[config.mk]
export PLATFORM = ihp-sg13g2
export DESIGN_NAME = traffic_sensor_conditioner_flat
export DESIGN_NICKNAME = d
export VERILOG_FILES = /design/src/rtl/traffic_sensor_conditioner_pkg.sv /design/src/rtl/traffic_sensor_conditioner_if.sv /design/src/rtl/traffic_sensor_conditioner_sensor_debounce.sv /design/src/rtl/traffic_sensor_conditioner.sv /design/src/flat_wrapper.sv
export SDC_FILE = /design/constraint.sdc
export NUM_CORES = 1
export LEC_CHECK = 0
export BUFFER_PORTS_ARGS = -buffer_cell sg13g2_buf_2
export CORE_MARGIN = 20
export CORE_UTILIZATION = 60
export CTS_CLUSTER_DIAMETER = 150
export DETAILED_ROUTE_END_ITERATION = 10
export PLACE_DENSITY = 0.85
export SLEW_MARGIN = 20
export SYNTH_ARGS = -nofsm -noshare
export SYNTH_HDL_FRONTEND = slang
export SYNTH_SLANG_ARGS = --single-unit
export TNS_END_PERCENT = 1
[constraint.sdc]
create_clock -name clk -period 1.6 [get_ports clk]
set_input_delay 0.32 -clock clk [delete_from_list [all_inputs] [get_ports clk]]
set_output_delay 0.32 -clock clk [all_outputs]
set_load 0.02 [all_outputs]
[src/rtl/traffic_sensor_conditioner_pkg.sv]
// Shared constants for the traffic light slice: default timing and light encodings.
package traffic_pkg;

    localparam int DB_LEN_DEFAULT   = 1_000_000;
    localparam int TICK_DIV_DEFAULT = 25_000_000;

    // Light encodings consumed by the downstream traffic light controller
    localparam logic [1:0] GREEN  = 2'b00;
    localparam logic [1:0] YELLOW = 2'b01;
    localparam logic [1:0] RED    = 2'b10;

endpackage

[src/rtl/traffic_sensor_conditioner_if.sv]
// Raw sensor inputs and conditioned outputs between the sensor front end and the controller.
interface traffic_sensor_conditioner_if;

    logic raw_sa;
    logic raw_sb;
    logic sa;
    logic sb;
    logic tick;

    modport master (output raw_sa, raw_sb, input sa, sb, tick);
    modport slave  (input raw_sa, raw_sb, output sa, sb, tick);

endinterface

[src/rtl/traffic_sensor_conditioner_sensor_debounce.sv]
// One sensor channel: 2-flop synchroniser, debounce counter and registered stable value.
module sensor_debounce
    import traffic_pkg::*;
#(
    parameter int DB_LEN = DB_LEN_DEFAULT
) (
    input  logic clk,
    input  logic reset,
    input  logic raw_i,
    output logic stable_o
);

    localparam int              CNT_W   = $clog2(DB_LEN + 1);
    localparam logic [CNT_W-1:0] CNT_LAST = CNT_W'(DB_LEN - 1);

    logic [1:0]       sync_q;
    logic [CNT_W-1:0] cnt_q, cnt_d;
    logic             stable_q, stable_d;
    logic             sample;

    assign sample = sync_q[1];

    // The counter only advances while the sample disagrees with the stable value,
    // so any bounce back restarts the count from zero.
    always_comb begin
        cnt_d    = '0;
        stable_d = stable_q;
        if (sample != stable_q) begin
            if (cnt_q == CNT_LAST) begin
                stable_d = sample;
            end else begin
                cnt_d = cnt_q + CNT_W'(1);
            end
        end
    end

    always_ff @(posedge clk or posedge reset) begin
        if (reset) begin
            sync_q   <= '0;
            cnt_q    <= '0;
            stable_q <= 1'b0;
        end else begin
            sync_q   <= {sync_q[0], raw_i};
            cnt_q    <= cnt_d;
            stable_q <= stable_d;
        end
    end

    assign stable_o = stable_q;

endmodule

[src/rtl/traffic_sensor_conditioner.sv]
// Debounces both street sensors and paces the controller with a tick enable.
// Define TRAFFIC_TICK_GEN_EN to build the divided tick; otherwise tick is high whenever out of reset.
module traffic_sensor_conditioner
    import traffic_pkg::*;
#(
    parameter int DB_LEN   = DB_LEN_DEFAULT,
    parameter int TICK_DIV = TICK_DIV_DEFAULT
) (
    input  logic                         clk,
    input  logic                         reset,
    traffic_sensor_conditioner_if.slave  bus
);

    if (DB_LEN < 1 || TICK_DIV < 2) begin : g_bad_param
        $error("traffic_sensor_conditioner: DB_LEN must be >= 1 and TICK_DIV >= 2");
    end

    sensor_debounce #(.DB_LEN(DB_LEN)) u_deb_a (
        .clk      (clk),
        .reset    (reset),
        .raw_i    (bus.raw_sa),
        .stable_o (bus.sa)
    );

    sensor_debounce #(.DB_LEN(DB_LEN)) u_deb_b (
        .clk      (clk),
        .reset    (reset),
        .raw_i    (bus.raw_sb),
        .stable_o (bus.sb)
    );

`ifdef TRAFFIC_TICK_GEN_EN
    localparam int               TICK_W    = $clog2(TICK_DIV);
    localparam logic [TICK_W-1:0] TICK_LAST = TICK_W'(TICK_DIV - 1);

    logic [TICK_W-1:0] tick_cnt_q, tick_cnt_d;
    logic              tick_q, tick_d;

    // Free-running divider; tick is registered on the wrap so it lands in the
    // TICK_DIV-th cycle after reset and repeats every TICK_DIV cycles.
    always_comb begin
        tick_cnt_d = tick_cnt_q + TICK_W'(1);
        tick_d     = 1'b0;
        if (tick_cnt_q == TICK_LAST) begin
            tick_cnt_d = '0;
            tick_d     = 1'b1;
        end
    end

    always_ff @(posedge clk or posedge reset) begin
        if (reset) begin
            tick_cnt_q <= '0;
            tick_q     <= 1'b0;
        end else begin
            tick_cnt_q <= tick_cnt_d;
            tick_q     <= tick_d;
        end
    end

    assign bus.tick = tick_q;
`else
    assign bus.tick = ~reset;
`endif

endmodule

[src/flat_wrapper.sv]
// flat-port wrapper written by rule: the top's interface ports become plain ports
module traffic_sensor_conditioner_flat import traffic_pkg::*;
#(
    parameter int DB_LEN   = DB_LEN_DEFAULT,
    parameter int TICK_DIV = TICK_DIV_DEFAULT
)
  (clk, reset, bus_raw_sa, bus_raw_sb, bus_sa, bus_sb, bus_tick);
  traffic_sensor_conditioner_if bus_i ();
  input  logic clk;
  input  logic reset;
  input wire logic [$bits(bus_i.raw_sa)-1:0] bus_raw_sa;
  input wire logic [$bits(bus_i.raw_sb)-1:0] bus_raw_sb;
  output wire logic [$bits(bus_i.sa)-1:0] bus_sa;
  output wire logic [$bits(bus_i.sb)-1:0] bus_sb;
  output wire logic [$bits(bus_i.tick)-1:0] bus_tick;
  assign bus_i.raw_sa = bus_raw_sa;
  assign bus_i.raw_sb = bus_raw_sb;
  assign bus_sa = bus_i.sa;
  assign bus_sb = bus_i.sb;
  assign bus_tick = bus_i.tick;
  traffic_sensor_conditioner #(.DB_LEN(DB_LEN), .TICK_DIV(TICK_DIV)) u_core (.clk(clk), .reset(reset), .bus(bus_i));
endmodule
-- Word level (Yosys, flattened, before mapping)
Cells that the tools add are included.
- register bits after elaboration: 46
- word-level logic and storage cells: 19
- input bits: 4
- output and inout bits: 3
- bitwise logic cells: 1
- add/subtract/negate cells: 2
- reduce and logical (&&, ||, !) cells: 2
- equality and inequality tests: 4
- mux-type cells: 4
- operators with widths (kind ; count):
    20-bit 2-to-1 mux ; 4
    20-bit by 1-bit adder with 20-bit output, second input constant ; 2
    20-bit equality test, second input constant ; 2
    2-bit AND reduction ; 2
    1-bit inequality test ; 2
    1-bit NOT ; 1

-- Depth between registers and ports, before layout
Gate-level depths: netlist (run 1).
- word-level depth: 3
- depth in mapped cells: 6
- depth with buffers taken out: 4

-- Cells and area by module
From an unflattened synthesis (run 1), not the netlist that was laid out.
- cell total of the unflattened synthesis: 229
- area, all modules: 4096.9 um^2
- by module, submodules not included (module ; times used ; sequential area each (um^2) ; cells each ; area an instance (um^2)):
    sensor_debounce ; 2 ; 1126.7 ; 114 ; 2044.8
    traffic_sensor_conditioner ; 1 ; 0.0 ; 1 ; 7.3

-- Worst setup path before layout (run 1)
Ideal clock, no wire load.
- path type: input -> output
- start: input reset
- end: output bus_tick
- stages: 1
- buffers on the path: 0
- arrival time: 1.033 ns
- data required time: 1.280 ns
- setup slack: 0.247 ns
- cell sequence: inv_1
- longest elaborated chain between the ends: 1
- RTL lines (what ; RTL line ; source):
    from (decl) ; flat_wrapper.sv:10 ; input logic reset;
    1-bit NOT ; traffic_sensor_conditioner.sv:62 ; assign bus.tick = ~reset;
    to (decl) ; flat_wrapper.sv:15 ; output wire logic [$bits(bus_i.tick)-1:0] bus_tick;
Every way passes these cells.

-- Final worst setup path (run 1)
- start: register u_core.u_deb_a.cnt_q[0]
- end: register u_core.u_deb_a.cnt_q[17]
- longest elaborated chain between the ends: 3
- RTL lines (what ; RTL line ; source):
    from (decl) ; traffic_sensor_conditioner_sensor_debounce.sv:17 ; logic [CNT_W-1:0] cnt_q, cnt_d;
    from (signal assigned) ; traffic_sensor_conditioner_sensor_debounce.sv:44 ; cnt_q <= cnt_d;
    20-bit by 1-bit adder with 20-bit output / 20-bit equality test (equally long branches) ; traffic_sensor_conditioner_sensor_debounce.sv:32, traffic_sensor_conditioner_sensor_debounce.sv:29 ;
    20-bit 2-to-1 mux (*) ; traffic_sensor_conditioner_sensor_debounce.sv:29 ; if (cnt_q == CNT_LAST) begin
    20-bit 2-to-1 mux (*) ; traffic_sensor_conditioner_sensor_debounce.sv:28 ; if (sample != stable_q) begin
    named net u_core.u_deb_a.cnt_d[17] ; traffic_sensor_conditioner_sensor_debounce.sv:17 ;
The timed path passes the listed nets; every way through them passes the cells marked *.
A chain may end at the register's enable or synchronous reset.

==> results.yml, run 1 <==
outcome:
  outcome: "complete, no violations"
worst_hold_path:
  hp-class: "in -> reg"
clock_tree:
  numCtsBuffers: 9
  ctsLongestPathBuffers: 2
  post_cts.resized_instances: 0
  post_cts.repair.setup_buffers: 0
  worst_setup_hold_path_clk_slew_ns: 0.05
  cts_root_buffer: "sg13g2_buf_4"
  cts_max_level: 3
  source_to_sink_clock_delay_at_the_later_pin_of_the_worst_skew_pair_ns: 0.22
  cts_tree: "built"
  postCtsHoldBufs: 0
  clock-sinks: 46
finish:
  final_area_mm2: 0.00436
  design.final.nets: 254
  flow.area_growth_from_synthesis_pct: 6.95
  antennaDiodeCount: 0
  layout.filler_cells: 311
  layout-drive-gt1-share: 0.0920
sta:
  slew_violations: 0
  fanout_violations: 0
  max_clock_freq_ghz: 0.734
  fin_worst_hold_slack_ns: 0.179
  worstMarginPinSlew_ns: 0.299
  count_of_final_setup_violators: 0
  worst_slack_ns: 0.237
  unrepaired_setup_endpoints_after_global_routing: "no"
  min_period_over_period: 0.852
  timing.max_slew.rel_slack: 0.881
  finalCriticalPeriod_ns: 1.36
  clock-skew-final_ns: 0.00481
  finalHoldViolations: 0
  totalNegativeSetupSlack_ns: 0
setup_path:
  crit_fanout: 7
  worst-endpoint-required_ns: 1.67
  cp-end-kind: "flop"
  critical_path_class: "reg -> reg"
  crit_path_start_kind: "flop"
  crit_path_dat_ns: 1.43
global_routing:
  grt_max_degree: 9
  first_global_vias: 1688
  grt_usage: 0.0537
  grt_first_pass_wirelength_um: 9450
  number_of_antenna_violations_at_the_first_check_in_global_routing: 0
  grt.overflow.total: 0
synthesis:
  syn_inst: 223
  postSynth.topFlopCell: "sg13g2_dfrbpq_1"
  synth-seq-cells: 46
  synthDominantCellAreaShare: 0.553
  synth_cell_type_count: 28
  synth.cell_area_mm2: 0.00408
  most_frequently_used_cell_type_in_the_post_synthesis_netlist: "sg13g2_dfrbpq_1"
  synthTopCellsByCount: "sg13g2_dfrbpq_1, sg13g2_nor2_1, sg13g2_xnor2_1"
  synthesis.nets: 227
  post_synth_main_area_contributors: "sg13g2_dfrbpq_1, sg13g2_xnor2_1, sg13g2_nor2_1"
  post-synth-top-area-cell: "sg13g2_dfrbpq_1"
  ys_warn_count: 1
  synth_sequential_area_ratio: 0.553
  avgSynthCellArea_um2: 18.3
die:
  start_util: 0.625
  die_h_um: 122
  well_tap_count: 0
  placementRows: 21
  io_pins: 7
  die_w_um: 122
  core_mm2: 0.00652
  fp.dieArea_mm2: 0.0150
drt:
  metal3_wirelength_um: 2510
  detail-route-antenna-nets: 0
  post_drt_wl_per_cell_um: 22.5
  route.layer.metal2.wl_um: 3000
  wl_um: 5610
  drt-vias-per-instance: 6.70
  first_pass_iteration_count_of_the_detailed_router: 4
  metal4_wirelength_um: 102
  drt-initial-drc-count: 103
  num_vias: 1676
  drc: 0
placed_design:
  placed_area_mm2: 0.00422
  io_buffer_count: 6
  gp_congestion: 0.471
  detailedPlace.worstSlack_ns: 0.297
  detailedPlacementHpwl_um: 4080
power_and_ir_drop:
  vdd_drop_max_mv: 3.24
  leakagePower_nw: 154
  power.density_mw_per_mm2: 476
run:
  cap_viol_max_count: 0
## flip-flops by register name, indices dropped and copies added (netlist names)
name and cells:
u_core.u_deb_b.cnt_q 20, u_core.u_deb_a.sync_q 2, u_core.u_deb_b.stable_o 1, u_core.u_deb_a.stable_o 1, u_core.u_deb_b.sync_q 2, u_core.u_deb_a.cnt_q 20
## path summary, 6_finish.rpt
kind | endpoint | slack, ns | start | depth (start not counted)
setup / recovery | u_core.u_deb_a.cnt_q[17] | 0.24 | u_core.u_deb_a.cnt_q[0] | 4
hold / removal | u_core.u_deb_a.sync_q[0] | 0.18 | bus_raw_sa | 1
setup reg to reg | u_core.u_deb_a.cnt_q[17] | 0.24 | u_core.u_deb_a.cnt_q[0] | 4
hold reg to reg | u_core.u_deb_a.sync_q[1] | 0.20 | u_core.u_deb_a.sync_q[0] | 0
max in group asynchronous | u_core.u_deb_a.cnt_q[19] | 0.80 | reset | 5
min in group asynchronous | u_core.u_deb_a.cnt_q[0] | 0.38 | reset | 2
## stage by stage
step | cells | utilization | total power, mW
floorplan | 223 | - | 1.62
global placement | 239 | 0.647 | 1.64
detailed placement | 239 | 0.647 | 1.65
CTS | 250 | 0.669 | 2.08
global route | 250 | 0.669 | 2.13
finish | 250 | 0.669 | 2.07
## area by class of cell
class,instances,area [um2],area share
Sequential cell,46,2250,0.517
Inverter,13,70.8,0.0162
Clock inverter,2,10.9,0.00250
Timing Repair Buffer,24,209,0.0479
Clock buffer,9,131,0.0300
Multi-Input combinational cell,156,1680,0.386
## cell usage in the layout (no fill, tap or decap), drive strengths merged
master | Yosys | layout
dfrbpq | 46 | 46
buf | 8 | 33
nor2 | 25 | 25
xnor2 | 19 | 19
inv | 13 | 15
nand4 | 12 | 12
o21ai | 12 | 12
nor3 | 11 | 11
or3 | 10 | 10
nand2 | 9 | 9
nand3 | 9 | 9
a221oi | 8 | 8
nor4 | 8 | 8
xor2 | 6 | 6
a21oi | 5 | 5
nand2b | 4 | 4
or4 | 4 | 4
and2 | 4 | 4
and4 | 3 | 3
or2 | 2 | 2
mux2 | 2 | 2
a21o | 1 | 1
nor2b | 1 | 1
nand3b | 1 | 1
## metal layers
layer / global-route usage / vias up / part of all wire
Metal4: 0 / 0 / 0.018
Metal1: - / 881 / -
Metal2: 0.134 / 763 / 0.53
Metal5: 0 / - / 0
Metal3: 0.0864 / 32 / 0.45
## kinds of logic (layout without fill, tap and decap cells)
| group | Yosys count | count (layout) | synth area share |
|---|---|---|---|
| XOR/XNOR | 25 | 25 | 0.0890 |
| multiplexers | 2 | 2 | 0.00890 |
| buffers and inverters | 21 | 48 | 0.0338 |
| flip-flops | 46 | 46 | 0.553 |
| AND/OR/NAND/NOR | 103 | 103 | 0.246 |
| AO/OA/AOI/OAI | 26 | 26 | 0.0695 |
## power by group
group / internal, mW / switching (mW)
Sequential: 1.57 / 0.0109
Clock: 0.210 / 0.237
Combinational: 0.0178 / 0.0312
Total: 1.79 / 0.279
## worst max-delay path, stage by stage, from the launching register on
cell and delay (ns):
sg13g2_dfrbpq_1 0.24, sg13g2_nand4_1 0.30, sg13g2_or4_1 0.36, sg13g2_or3_1 0.16, sg13g2_a221oi_1 0.16
(Power assumes the default switching activity.)
==> inputs of run 2 (changes only) <==
--- a/config.mk
+++ b/config.mk
@@ -10,7 +10,7 @@
 export CORE_UTILIZATION = 60
 export CTS_CLUSTER_DIAMETER = 150
 export DETAILED_ROUTE_END_ITERATION = 10
-export PLACE_DENSITY = 0.85
+export PLACE_DENSITY_LB_ADDON = 0.08
 export SLEW_MARGIN = 20
 export SYNTH_ARGS = -nofsm -noshare
 export SYNTH_HDL_FRONTEND = slang
==> results.yml, run 2 (synthesis results as in run 1) <==
finish:
  most-common-layout-cells: "sg13g2_dfrbpq_1, sg13g2_nor2_1, sg13g2_xnor2_1, sg13g2_buf_1, sg13g2_inv_1"
  flow.area_growth_from_synthesis_pct: 6.77
  largestRegisters: "u_core.u_deb_a.cnt_q x20, u_core.u_deb_b.cnt_q x20"
  design.final.nets: 256
  layout.cells.non_filler: 252
  register_area_mm2: 0.00225
  multiInputGateArea_mm2: 0.00168
  layout.cells.most_common: "sg13g2_dfrbpq_1"
  layout.filler_cells: 322
  layout-drive-gt1-share: 0.0754
  antennaDiodeCount: 0
global_routing:
  grt-busiest-layer: "Metal2"
  first_global_vias: 1693
  grt_use_metal4: 0
  grt_first_pass_wirelength_um: 9510
  gr-usage-metal2: 0.145
  groute.layer.metal3.usage: 0.0834
  grt_usage: 0.0551
  grt.overflow.total: 0
  grt_max_degree: 9
  number_of_antenna_violations_at_the_first_check_in_global_routing: 0
run:
  cap_viol_max_count: 0
clock_tree:
  worst_setup_hold_path_clk_slew_ns: 0.04
  ctsLongestPathBuffers: 2
  numCtsBuffers: 9
  source_to_sink_clock_delay_at_the_later_pin_of_the_worst_skew_pair_ns: 0.23
  cts_max_level: 3
  postCtsHoldBufs: 0
  cts_tree: "built"
  post_cts.repair.setup_buffers: 0
  clock-sinks: 46
  cts_root_buffer: "sg13g2_buf_4"
  post_cts.resized_instances: 0
drt:
  route.layer.metal2.wl_um: 3000
  detail-route-antenna-nets: 0
  metal4_wirelength_um: 217
  first_pass_iteration_count_of_the_detailed_router: 4
  post_drt_wl_per_cell_um: 22.8
  drc: 0
  drt-vias-per-instance: 6.67
  metal3_wirelength_um: 2520
  drt-initial-drc-count: 102
  wl_um: 5740
  num_vias: 1682
outcome:
  outcome: "complete, no violations"
sta:
  min_period_over_period: 0.862
  unrepaired_setup_endpoints_after_global_routing: "no"
  timing.max_slew.rel_slack: 0.861
  worstMarginPinSlew_ns: 0.348
  fanout_violations: 0
  max_clock_freq_ghz: 0.725
  clock-skew-final_ns: 0.00346
  finalCriticalPeriod_ns: 1.38
  count_of_final_setup_violators: 0
  totalNegativeSetupSlack_ns: 0
  finalHoldViolations: 0
  slew_violations: 0
die:
  well_tap_count: 0
  die_h_um: 122
  placementRows: 21
  core_mm2: 0.00652
  fp.dieArea_mm2: 0.0150
  die_w_um: 122
  start_util: 0.625
  io_pins: 7
setup_path:
  cp-end-kind: "flop"
  critPathMaxStageDelay_ns: 0.36
  critical_path.slowest_cell: "sg13g2_or4_1"
  crit_fanout: 7
  crit_path_start_kind: "flop"
  crit_buf_inv: 0
  crit_path_dat_ns: 1.47
  worst_path_dominant_cell_family: "simple AND/OR/NAND/NOR gates"
  worstPathCellList: "nand4_1 -> or4_1 -> or3_1 -> a221oi_1"
  critical_path_class: "reg -> reg"
  worst-endpoint-required_ns: 1.69
worst_hold_path:
  hp-class: "in -> reg"
power_and_ir_drop:
  power.density_mw_per_mm2: 475
  vdd_drop_max_mv: 3.60
  leakagePower_nw: 151
placed_design:
  io_buffer_count: 6
  detailedPlacementHpwl_um: 4330
  gp_congestion: 0.470
  placedCellCount: 241
==> run 2: cell types whose count changed in the layout (fill, tap and decap cells not counted), sizes merged <==
cell  previous run  this run
buf             33        35
==> run 2: layout make-up <==
| type | instances | area share |
|---|---|---|
| multi-input cells | 156 | 0.387 |
| clock buffers | 9 | 0.0300 |
| inverters | 13 | 0.0163 |
| clock inverters | 2 | 0.00250 |
| repair buffers | 26 | 0.0463 |
| flip-flops and latches | 46 | 0.518 |
==> run 2: per-layer routing <==
metal,vias up,part of all wire
Metal1,891,-
Metal3,35,0.44
Metal2,756,0.52
Metal4,0,0.038
Metal5,-,0
==> run 2: per-stage QoR <==
step           instance area (um2)  setup WS (ns)  total power, mW   util  hold slack [ns]
6_report                      4350          0.221             2.07  0.668            0.179
2_1_floorplan                 4080          0.199             1.62      -            0.184
5_1_grt                       4350          0.127             2.13  0.668            0.146
3_5_place_dp                  4210          0.230             1.64  0.646            0.189
4_1_cts                       4350          0.222             2.09  0.668            0.167
3_3_place_gp                  4190          0.276             1.64  0.644            0.184
==> run 2: worst paths after layout <==
path | startpoint | to | slack, ns | depth (start not counted)
max | u_core.u_deb_a.cnt_q[0] | u_core.u_deb_a.cnt_q[19] | 0.22 | 4
min | bus_raw_sb | u_core.u_deb_b.sync_q[0] | 0.18 | 1
max reg2reg | u_core.u_deb_a.cnt_q[0] | u_core.u_deb_a.cnt_q[19] | 0.22 | 4
min reg2reg | u_core.u_deb_a.sync_q[0] | u_core.u_deb_a.sync_q[1] | 0.20 | 0
max in group asynchronous | reset | u_core.u_deb_b.cnt_q[12] | 0.63 | 5
min in group asynchronous | reset | u_core.u_deb_b.cnt_q[0] | 0.40 | 2
==> run 2: report_power, final <==
part	internal [mW]	switching [mW]
registers	1.57	0.0108
logic	0.0154	0.0306
clock network	0.210	0.234
total	1.79	0.275
==> run 2: worst reg2reg max path, stage by stage (launching register included) <==
cell	delay [ns]
sg13g2_dfrbpq_1	0.24
sg13g2_nand4_1	0.34
sg13g2_or4_1	0.36
sg13g2_or3_1	0.16
sg13g2_a221oi_1	0.13
==> inputs of run 3 (changes only) <==
--- a/config.mk
+++ b/config.mk
@@ -11,6 +11,7 @@
 export CTS_CLUSTER_DIAMETER = 150
 export DETAILED_ROUTE_END_ITERATION = 10
 export PLACE_DENSITY_LB_ADDON = 0.08
+export SETUP_SLACK_MARGIN = 0.5
 export SLEW_MARGIN = 20
 export SYNTH_ARGS = -nofsm -noshare
 export SYNTH_HDL_FRONTEND = slang
==> results.yml, run 3 (synthesis results as in run 1) <==
clock_tree:
  worst_setup_hold_path_clk_slew_ns: 0.05
  source_to_sink_clock_delay_at_the_later_pin_of_the_worst_skew_pair_ns: 0.22
  cts_max_level: 3
  cts_root_buffer: "sg13g2_buf_4"
  clock-sinks: 46
  numCtsBuffers: 9
  ctsLongestPathBuffers: 2
  postCtsHoldBufs: 0
  cts_tree: "built"
die:
  placementRows: 21
  fp.dieArea_mm2: 0.0150
  die_w_um: 122
  well_tap_count: 0
  core_mm2: 0.00652
  io_pins: 7
  die_h_um: 122
  start_util: 0.625
global_routing:
  grt_usage: 0.0626
  grt_first_pass_wirelength_um: 11000
  grt.overflow.total: 0
  number_of_antenna_violations_at_the_first_check_in_global_routing: 0
  first_global_vias: 1839
  grt_max_degree: 9
drt:
  drt-initial-drc-count: 100
  drc: 0
  first_pass_iteration_count_of_the_detailed_router: 4
  detail-route-antenna-nets: 0
  drt-vias-per-instance: 6.85
  post_drt_wl_per_cell_um: 24.1
  num_vias: 1871
  wl_um: 6580
run:
  cap_viol_max_count: 0
finish:
  flow.area_growth_from_synthesis_pct: 12.8
  layout.cells.most_common: "sg13g2_buf_1"
  layout-drive-gt1-share: 0.172
  finalCoreUtilization: 0.706
  register_area_mm2: 0.00228
  most-common-layout-cells: "sg13g2_buf_1, sg13g2_dfrbpq_1, sg13g2_nor2_1"
  design.final.nets: 277
  largestRegisters: "u_core.u_deb_a.cnt_q x20, u_core.u_deb_b.cnt_q x20"
  multiInputGateArea_mm2: 0.00170
  antennaDiodeCount: 0
  layout.filler_cells: 292
placed_design:
  detailedPlacementHpwl_um: 4540
  gp_congestion: 0.470
  io_buffer_count: 6
sta:
  totalNegativeSetupSlack_ns: 0
  min_period_over_period: 0.755
  slew_violations: 0
  finalCriticalPeriod_ns: 1.21
  count_of_final_setup_violators: 0
  fanout_violations: 0
  clock-skew-final_ns: 0.00675
  unrepaired_setup_endpoints_after_global_routing: "yes"
  timing.max_slew.rel_slack: 0.910
  finalHoldViolations: 0
  worstMarginPinSlew_ns: 0.225
  max_clock_freq_ghz: 0.828
setup_path:
  critPathMaxStageDelay_ns: 0.26
  crit_path_dat_ns: 1.29
  cp-end-kind: "flop"
  worst-endpoint-required_ns: 1.68
  worst_path_dominant_cell_family: "simple AND/OR/NAND/NOR gates"
  crit_path_start_kind: "flop"
  critical_path_class: "reg -> reg"
  critical_path.slowest_cell: "sg13g2_or4_1"
  crit_fanout: 6
  worstPathCellList: "nand4_1 -> or4_1 -> buf_8 -> or3_1 -> a221oi_1"
  crit_buf_inv: 1
worst_hold_path:
  hp-class: "in -> reg"
power_and_ir_drop:
  leakagePower_nw: 143
  vdd_drop_max_mv: 2.23
  power.density_mw_per_mm2: 453
  total_power_mw: 2.08
outcome:
  outcome: "complete, no violations"
## run 3: timing repair
action,CTS,global route
pin swaps,12,0
setup buffers,24,0
resized for setup,26,0
setup endpoints to repair,25,29
## run 3: per-stage QoR
step / instances / instance area [um2] / setup slack [ns] / hold slack (ns)
after floorplan: 223 / 4080 / 0.379 / 0.184
after global placement: 238 / 4190 / 0.301 / 0.184
after detailed placement: 238 / 4190 / 0.197 / 0.184
after CTS: 273 / 4600 / 0.477 / 0.172
final: 273 / 4600 / 0.392 / 0.183
after global routing: 273 / 4600 / 0.347 / 0.160
## run 3: final cells by class
type / instances / area share
inverter: 13 / 0.0158
clock buffer: 9 / 0.0284
timing repair buffer: 47 / 0.0860
sequential: 46 / 0.497
multi-input combinational: 156 / 0.371
clock inverter: 2 / 0.00237
## run 3: worst paths after layout
kind	startpoint	to	slack (ns)	depth (start not counted)
worst max-delay path	u_core.u_deb_b.cnt_q[1]	u_core.u_deb_b.cnt_q[17]	0.39	5
max in group asynchronous	reset	u_core.u_deb_a.cnt_q[11]	0.78	4
min in group asynchronous	reset	u_core.u_deb_b.cnt_q[8]	0.47	3
worst max register to register	u_core.u_deb_b.cnt_q[1]	u_core.u_deb_b.cnt_q[17]	0.39	5
worst min register to register	u_core.u_deb_a.sync_q[0]	u_core.u_deb_a.sync_q[1]	0.19	0
worst min-delay path	bus_raw_sa	u_core.u_deb_a.sync_q[0]	0.18	1
## run 3: layer usage
metal / up-vias / GRT usage / wire, um
Metal1: 931 / - / -
Metal2: 871 / 0.173 / 3650
Metal3: 67 / 0.0873 / 2630
Metal4: 2 / 0.00186 / 295
Metal5: - / 0 / 1
## run 3: power by group
| group | internal, mW | switching, mW |
|---|---|---|
| logic | 0.0186 | 0.0356 |
| registers | 1.57 | 0.00778 |
| clock network | 0.211 | 0.242 |
| total | 1.80 | 0.285 |
